==> src/rtl/seq_bit_serializer.sv <==
// Parallel-to-serial MSB-first transmitter feeding the sequence detectors' x input.
// Optional 1,0,1 preamble per word when SEQ_BIT_SERIALIZER_PREAMBLE_EN is defined.
module seq_bit_serializer #(
  parameter int DATA_W     = 8,
  parameter int GAP_CYCLES = 1
) (
  input  logic              clk,
  input  logic              reset,
  input  logic [DATA_W-1:0] in_data,
  input  logic              in_valid,
  output logic              in_ready,
  input  logic              abort,
  output logic              x,
  output logic              x_valid,
  output logic              busy,
  output logic              done
);

  localparam int CNT_W = $clog2(DATA_W);
  localparam logic [CNT_W-1:0] BIT_LOAD = CNT_W'(DATA_W - 1);
  localparam logic [3:0] GAP_LOAD = (GAP_CYCLES > 0) ? 4'(GAP_CYCLES - 1) : 4'd0;

`ifdef SEQ_BIT_SERIALIZER_PREAMBLE_EN
  typedef enum logic [1:0] {IDLE, PRE, SHIFT, GAP} state_t;
  logic [1:0] pre_cnt;
`else
  typedef enum logic [1:0] {IDLE, SHIFT, GAP} state_t;
`endif

  state_t            state;
  logic [DATA_W-1:0] shift_reg;
  logic [CNT_W-1:0]  bit_cnt;
  logic [3:0]        gap_cnt;

  assign in_ready = (state == IDLE);
  assign busy     = (state != IDLE);

  // x is registered together with the state, so the bit loaded on an edge is on the line the next cycle.
  always_ff @(posedge clk or posedge reset) begin
    if (reset) begin
      state     <= IDLE;
      shift_reg <= '0;
      bit_cnt   <= '0;
      gap_cnt   <= '0;
      x         <= 1'b0;
      x_valid   <= 1'b0;
      done      <= 1'b0;
`ifdef SEQ_BIT_SERIALIZER_PREAMBLE_EN
      pre_cnt   <= '0;
`endif
    end else begin
      done <= 1'b0;
      case (state)
        IDLE: begin
          x       <= 1'b0;
          x_valid <= 1'b0;
          if (in_valid) begin
            bit_cnt <= BIT_LOAD;
            x_valid <= 1'b1;
`ifdef SEQ_BIT_SERIALIZER_PREAMBLE_EN
            state     <= PRE;
            pre_cnt   <= 2'd2;
            x         <= 1'b1;
            shift_reg <= in_data;
`else
            state     <= SHIFT;
            x         <= in_data[DATA_W-1];
            shift_reg <= {in_data[DATA_W-2:0], 1'b0};
`endif
          end
        end
`ifdef SEQ_BIT_SERIALIZER_PREAMBLE_EN
        PRE: begin
          if (abort) begin
            state     <= IDLE;
            x         <= 1'b0;
            x_valid   <= 1'b0;
            shift_reg <= '0;
          end else if (pre_cnt == 2'd0) begin
            state     <= SHIFT;
            x         <= shift_reg[DATA_W-1];
            shift_reg <= {shift_reg[DATA_W-2:0], 1'b0};
          end else begin
            pre_cnt <= pre_cnt - 2'd1;
            x       <= (pre_cnt == 2'd1);
          end
        end
`endif
        SHIFT: begin
          if (abort) begin
            state     <= IDLE;
            x         <= 1'b0;
            x_valid   <= 1'b0;
            shift_reg <= '0;
          end else if (bit_cnt == '0) begin
            x       <= 1'b0;
            x_valid <= 1'b0;
            if (GAP_CYCLES > 0) begin
              state   <= GAP;
              gap_cnt <= GAP_LOAD;
            end else begin
              state <= IDLE;
            end
          end else begin
            x         <= shift_reg[DATA_W-1];
            shift_reg <= {shift_reg[DATA_W-2:0], 1'b0};
            bit_cnt   <= bit_cnt - 1'b1;
            done      <= (bit_cnt == CNT_W'(1));
          end
        end
        GAP: begin
          x       <= 1'b0;
          x_valid <= 1'b0;
          if (abort) begin
            state     <= IDLE;
            shift_reg <= '0;
          end else if (gap_cnt == 4'd0) begin
            state <= IDLE;
          end else begin
            gap_cnt <= gap_cnt - 4'd1;
          end
        end
        default: begin
          state   <= IDLE;
          x       <= 1'b0;
          x_valid <= 1'b0;
        end
      endcase
    end
  end

endmodule

==> config.mk <==
export PLATFORM = ihp-sg13g2
export DESIGN_NAME = seq_bit_serializer
export DESIGN_NICKNAME = d
export VERILOG_FILES = /design/src/rtl/seq_bit_serializer.sv
export SDC_FILE = /design/constraint.sdc
export NUM_CORES = 1
export LEC_CHECK = 0
export ABC_AREA = 1
export ABC_CLOCK_PERIOD_IN_PS = 1000
export BUFFER_PORTS_ARGS = -buffer_cell sg13g2_buf_2
export CORE_AREA = 18 18 81 84
export DETAILED_ROUTE_END_ITERATION = 10
export DIE_AREA = 0 0 99 102
export PLACE_DENSITY = 0.69
export SYNTH_ARGS = -nofsm -noshare
export SYNTH_HDL_FRONTEND = slang
export SYNTH_SLANG_ARGS = --single-unit
==> constraint.sdc <==
create_clock -name clk -period 1 [get_ports clk]
set_input_delay 0.2 -clock clk [delete_from_list [all_inputs] [get_ports clk]]
set_output_delay 0.2 -clock clk [all_outputs]
set_load 0.005 [all_outputs]
# Word-level counts from Yosys, hierarchy flattened
# Index checks and enable logic that the tools add are counted.
# op_classes
addsub,2
n_eq_ne,13
mux,31
reduce_logical,11
# ops
op,count
two-way mux 8 bit,4
case mux 8 bit (3 select lines),1
two-way mux 4 bit,4
inequality test 2 bit (second input constant),7
two-way mux 2 bit,5
two-way mux 1 bit,9
two-way mux 3 bit,3
inequality test 3 bit (second input constant),3
case mux 4 bit (2 select lines),1
AND reduction 4 bit,2
case mux 2 bit (3 select lines),1
case mux 3 bit (2 select lines),1
nonzero test 2 bit,3
AND reduction 5 bit,1
zero test 4 bit,1
case mux 1 bit (2 select lines),2
subtractor 4 x 1 -> 4 bit (second input constant),1
equality test 3 x 1 -> 1 bit (second input constant),1
zero test 3 bit,1
AND reduction 3 bit,1
nonzero test 3 bit,1
subtractor 3 x 1 -> 3 bit (second input constant),1
equality test 2 x 1 -> 1 bit (second input constant),1
equality test 2 bit (second input constant),1
zero test 2 bit,1
# totals
reg_bits,20
inputBits,12
output_inout_bits,5

# Longest topological paths before layout
# Gate-level depths: netlist of run 1.
# logic_depth
word_depth,4
mapped_depth,8

# Worst setup path before layout of run 1
# OpenSTA, ideal clock, no wires.
# synth_timing
kind,reg-to-reg
from,register state[0]
to,register shift_reg[1]
setup_time_ns,0.117
t_arrival_ns,0.691
slack_ns,0.192
stages_incl_launch_ff,9
n_path_buf,0
period_less_slack_ns,0.808
path_cell_list,dfrbpq_1 > inv_4 > nor2_2 > nand2b_2 > nor2_2 > inv_4 > nand2_2 > nand2_1 > nand2_1
# synth_between
elab_chain_len,3
elab_cells_between_ends,9
classes_between,5 x eq/ne; 1 x mux; 3 x reduce/logical
# synth_rtl
item,line_no,rtl
start: declaration,30,state_t state;
start signal: assignment,41,state <= IDLE;
start signal: assignment,66,state <= SHIFT;
start signal: assignment,91,state <= IDLE;
equality test 2 x 1 -> 1 bit (tied with other cells),53,case (state)
inequality test 3 bit (no source line) (tied with other cells),--,
AND reduction 4 bit (no source line),--,
end signal: assignment,68,"shift_reg <= {in_data[DATA_W-2:0], 1'b0};"
end signal: assignment,106,"shift_reg <= {shift_reg[DATA_W-2:0], 1'b0};"
end: declaration,31,logic [DATA_W-1:0] shift_reg;
# Several ways; a longest one is shown, not always the timed one.
# A chain may end at the register's enable or synchronous reset.

# Final worst setup path of run 1
# layout_timing
from,register state[1]
to,register x
# layout_between
elab_chain_len,2
elab_cells_between_ends,3
classes_between,1 x eq/ne; 1 x mux; 1 x reduce/logical
# layout_rtl
item,line_no,rtl
equality test 2 x 1 -> 1 bit / zero test 2 bit (equally long branches),53,
case mux 1 bit (2 select lines) *,53,
end signal: assignment,67,x <= in_data[DATA_W-1];
end signal: assignment,105,x <= shift_reg[DATA_W-1];
end: declaration,13,"output logic x,"
# Mark *: on every way between the ends. The rest lies on a longest branch, timed or not.

==> flow_summary.toml, run 1 <==
[global_routing]
grt_pass1_vias = 810
grt_overflow_total = 0
grt_pass1_wl_um = 4670
grtUsageTotal = 0.0426
grt_max_degree = 9
antenna_found_initial = 0

[final_layout]
multi_input_area_um2 = 782
final_common_cell = "nand2_1"
ff_latch_area_um2 = 934
layout_common_cells = "nand2_1 (44), buf_2 (23), inv_1 (18)"
layout-drive-gt1-share = 0.256
nFillCells = 243
postLayoutCoreUtil = 0.514
fin_nets = 169
largest_reg_flops = 7
final_area_mm2 = 0.00206
final_cells = 156
antenna_cells = 0
area_growth_pct = 13.2

[yosys]
yosys.area.top_type = "dfrbpq_1"
yosys-top-cells-area = "dfrbpq_1 (51%), nand2_1 (18%), o21ai_1 (5.5%)"
synth_cells = 130
synth_cell_types = 16
netlist_area_mm2 = 0.00182
synth_top_cell_area_share = 0.511
syn-num-nets = 142
ys.warnings.count = 1
seq_area_frac_synth = 0.511
syn-mean-instance-area_um2 = 14.0
ys_ff_latch = 19

[placed_design]
dp_worst_setup_slack_ns = 0.0611
dpl_cell_area_mm2 = 0.00199
dpl.cell_count = 149
portBuffers = 16
place.gp.congestion = 0.473
dp_hpwl_um = 2140

[routing]
wirelength_um = 2770
avgRoutedWirePerCell_um = 17.8
avgViaCountPerCell = 5.41
drc = 0
first_iter_violations = 50
num_vias = 844
first_pass_iters = 4
ant_nets = 0

[power_and_ir_drop]
pwr-share-clk = 0.127
power.leakage_uw = 0.129
p_sw_uw = 464
pwr-share-seq = 0.678
vdd_drop_max_v = 0.0121
swShare = 0.232
internal-power_uw = 1530
p_comb_frac = 0.194
power.density_mw_per_mm2 = 970

[floorplan]
dieArea_mm2 = 0.0101
io_pins = 17
nWellTaps = 0
die_w_um = 99
rows = 17
core_area_mm2 = 0.00401
die_height_um = 102
start_util = 0.454

[worst_setup_path]
worstReg2RegEnd = "x"
r2r_start = "state[1]"
cp_slowest_cell = "dfrbpq_2"
max_stage_delay_ns = 0.22
startpoint_type = "flip-flop"
cp.arrival_ns = 0.94
reg2reg_depth = 6
cp.required_ns = 1.05
regToRegSetupSlack_ns = 0.11
path_class = "reg -> reg"
crit_family = "simple AND/OR/NAND/NOR gates"
worstSetupEndpointType = "flip-flop"
cp_max_fo = 7
worstPathCellList = "inv_1, nand2_2, nor2_2, buf_1, nand3_1, o21ai_1"
critical_path_buf_inv_count = 2

[timing]
clock_skew_ns = 0.00850
finalWorstSetupSlack_ns = 0.113
finalSetupViolCount = 0
period_share = 0.887
maxClockFrequency_mhz = 1130
grt_setup_unrepaired = "false"
final_hold_viol_count = 0
drv_fanout = 0
drv_slew = 0
relSlewSlack = 0.938
tns_ns = 0
period_minus_slack_ns = 0.887
worstMarginPinSlew_ns = 0.156

[worst_hold_path]
min_path_cells = 3
holdPathEnd = "x"
worstHoldStart = "in_data[7]"
hold_class = "in -> reg"

[cts]
cts.htree.levels = 2
clockBufferDepth = 2
clkSinkCount = 19
cts_buffers = 5
root_buffer = "buf_2"
insertion_delay_ns = 0.18
clkTransAtPathRegs_ns = 0.05
cts_tree = "done"
postCtsHoldBufs = 0

[outcome]
outcome = "finished clean"

[run]
maxCapViolCount = 0
[stage by stage]
step / hold slack (ns) / power [uW]
after CTS: 0.187 / 2000
after floorplan: 0.252 / 1620
after global routing: 0.181 / 2120
after detailed placement: 0.270 / 1750
after global placement: 0.266 / 1740
final: 0.196 / 2000
[worst max-delay path by stage]
stage	from	to	depth (start not counted)
2_1_floorplan	state[0]	shift_reg[1]	8
6_report	state[1]	x	6
5_1_grt	bit_cnt[1]	shift_reg[3]	7
3_3_place_gp	state[1]	shift_reg[4]	6
3_5_place_dp	state[1]	shift_reg[3]	6
4_1_cts	state[1]	shift_reg[6]	6
[power by group through the flow]
| stage | registers (uW) | logic [uW] | clock network [uW] |
|---|---|---|---|
| 2_1_floorplan | 1350 | 269 | 0 |
| 3_3_place_gp | 1370 | 376 | 0 |
| 3_5_place_dp | 1370 | 384 | 0 |
| 4_1_cts | 1350 | 385 | 262 |
| 5_1_grt | 1370 | 458 | 296 |
| 6_report | 1360 | 388 | 254 |
[synthesized netlist by cell type]
library cell   n
a21oi_1        4
and3_1         1
dfrbpq_1      19
inv_1         17
inv_4          2
nand2_1       46
nand2_2        5
nand2b_1       2
nand2b_2       1
nand3_1        7
nor2_1         6
nor2_2         5
nor2b_1        2
nor4_1         1
o21ai_1       11
xor2_1         1
[per-layer routing]
metal   global-route usage  up-vias  wire, um
Metal5                   0        -         0
Metal4                   0        0        48
Metal3              0.0684       14      1290
Metal2               0.105      362      1430
Metal1                   -      468         -
[logic make-up (layout without fill, tap and decap cells)]
family,Yosys count,count (layout),share of synthesized area
AND/OR/NAND/NOR,76,76,0.343
flip-flops,19,19,0.511
buffers and inverters,19,45,0.0628
XOR/XNOR,1,1,0.00798
AO/OA/AOI/OAI,15,15,0.0748
[what timing repair did]
item	CTS	global route
endpoints found under the setup margin	0	7
setup buffers	0	1
gates resized for setup	0	4
hold endpoints to repair	0	0
[area by class of cell]
| type | count | share of cell area |
|---|---|---|
| clock buffers | 5 | 0.0220 |
| clock inverters | 1 | 0.00264 |
| inverters | 19 | 0.0555 |
| flip-flops and latches | 19 | 0.454 |
| repair buffers | 20 | 0.0863 |
| multi-input cells | 92 | 0.380 |
[worst register-to-register path, stage delays in order, from the launching register on]
cell and delay, ns:
dfrbpq_2 0.22, inv_1 0.06, nand2_2 0.08, nor2_2 0.16, buf_1 0.11, nand3_1 0.07
o21ai_1 0.05
(Power assumes the default switching activity.)
==> inputs of run 2 (changes only) <==
- CTS_BUF_LIST: default -> sg13g2_buf_16
- PLACE_DENSITY: 0.69 -> 0.7
==> run 2 against run 1 <==
Via count down 0.47%. Routed wire length up 1.1%. Clock-buffer cell count unchanged. Combinational power up 2%. Critical path type unchanged. Largest power group unchanged.
==> flow_summary.toml, run 2 (synthesized netlist as in run 1, its figures left out) <==
[timing]
drv_slew = 0
grt_setup_unrepaired = "false"
tns_ns = 0
period_minus_slack_ns = 0.906
final_hold_viol_count = 0
drv_fanout = 0
worstMarginPinSlew_ns = 0.152
finalSetupViolCount = 0
timing.hold.ws_ns = 0.249
clock_skew_ns = 0.00191
relSlewSlack = 0.939
period_share = 0.906
maxClockFrequency_mhz = 1100

[cts]
postCtsHoldBufs = 0
clkSinkCount = 19
clockBufferDepth = 2
insertion_delay_ns = 0.13
cts_buffers = 5
cts.htree.levels = 2
clkTransAtPathRegs_ns = 0.02
root_buffer = "buf_16"
cts_tree = "done"

[power_and_ir_drop]
power.leakage_uw = 0.124
vdd_drop_max_v = 0.0154
power.density_mw_per_mm2 = 1220

[final_layout]
ff_latch_area_um2 = 933
nFillCells = 231
layout_common_cells = "nand2_1 (44), inv_1 (18), dfrbpq_1 (18), buf_2 (18), o21ai_1 (11)"
final_common_cell = "nand2_1"
area_growth_pct = 23.0
multi_input_area_um2 = 782
antenna_cells = 0
largest_reg_flops = 7
fin_nets = 169
layout-drive-gt1-share = 0.250

[global_routing]
grt_pass1_wl_um = 4760
grt_pass1_vias = 825
grt_overflow_total = 0
antenna_found_initial = 0
grt_max_degree = 9
grtUsageTotal = 0.0442

[worst_setup_path]
cp.required_ns = 1.00
regToRegSetupSlack_ns = 0.09
worstReg2RegEnd = "x"
startpoint_type = "flip-flop"
cp.arrival_ns = 0.90
path_class = "reg -> reg"
worstSetupEndpointType = "flip-flop"
critPathLaunch = "state[1]"
r2r_start = "state[1]"
cp_max_fo = 7
reg2reg_depth = 6
crit_path_end = "x"

[routing]
ant_nets = 0
avgViaCountPerCell = 5.38
metal2_length_um = 1550
avgRoutedWirePerCell_um = 18.0
dr_wl_metal3_um = 1200
first_iter_violations = 57
maxUsedRoutingLayer = "Metal4"
wirelength_um = 2800
first_pass_iters = 4
num_vias = 840
route.metal4.wl_um = 50
drc = 0

[worst_hold_path]
hold_class = "in -> reg"

[placed_design]
place.gp.congestion = 0.470
portBuffers = 16
dp_hpwl_um = 2120

[floorplan]
dieArea_mm2 = 0.0101
core_area_mm2 = 0.00401
nWellTaps = 0
die_w_um = 99
io_pins = 17
rows = 17
die_height_um = 102
start_util = 0.454

[run]
maxCapViolCount = 0

[outcome]
outcome = "finished clean"
run 2: cell count changes in the layout (fill, tap and decap cells not counted):
cell / before / now
buf_16: 0 / 5
buf_2: 23 / 18
dfrbpq_1: 17 / 18
dfrbpq_2: 2 / 1
run 2: worst min path at each step:
stage,startpoint,endpoint,depth (start not counted)
2_1_floorplan,bit_cnt[2],done,1
3_3_place_gp,bit_cnt[2],done,1
3_5_place_dp,bit_cnt[2],done,1
4_1_cts,in_data[7],x,3
5_1_grt,in_data[7],x,3
6_report,in_data[7],x,3
run 2: where the power goes:
group / internal (uW) / switching [uW] / total (uW)
Combinational: 158 / 236 / 394
Sequential: 1280 / 80.9 / 1360
Clock: 729 / 235 / 964
run 2: routing by layer:
layer | track usage | vias up
Metal2 | 0.118 | 361
Metal4 | 0 | 0
Metal1 | - | 470
Metal5 | 0 | -
Metal3 | 0.0647 | 9
run 2: final cells by class:
| cell class | count | area share |
|---|---|---|
| clock buffers | 5 | 0.101 |
| clock inverters | 1 | 0.00243 |
| multi-input cells | 92 | 0.349 |
| repair buffers | 20 | 0.0794 |
| inverters | 19 | 0.0511 |
| flip-flops and latches | 19 | 0.417 |
run 2: worst max-delay path, stage by stage (launching register included):
cell and delay (ns):
dfrbpq_1 0.21, inv_1 0.07, nand2_2 0.08, nor2_2 0.15, buf_1 0.11, nand3_1 0.09, o21ai_1 0.05
run 2: timing repair:
item,4_1_cts,5_1_grt
endpoints found under the setup margin,0,7
setup buffers,0,1
gates resized for setup,0,3
run 2: metrics by stage:
stage / instances / total power, uW / setup slack, ns / utilization / area (um^2)
floorplan: 130 / 1620 / 0.192 / - / 1820
global placement: 149 / 1740 / 0.0616 / 0.496 / 1990
detailed placement: 149 / 1760 / 0.0408 / 0.496 / 1990
CTS: 155 / 2730 / 0.0315 / 0.554 / 2220
global route: 156 / 2860 / 0.00651 / 0.558 / 2240
finish: 156 / 2720 / 0.0943 / 0.558 / 2240
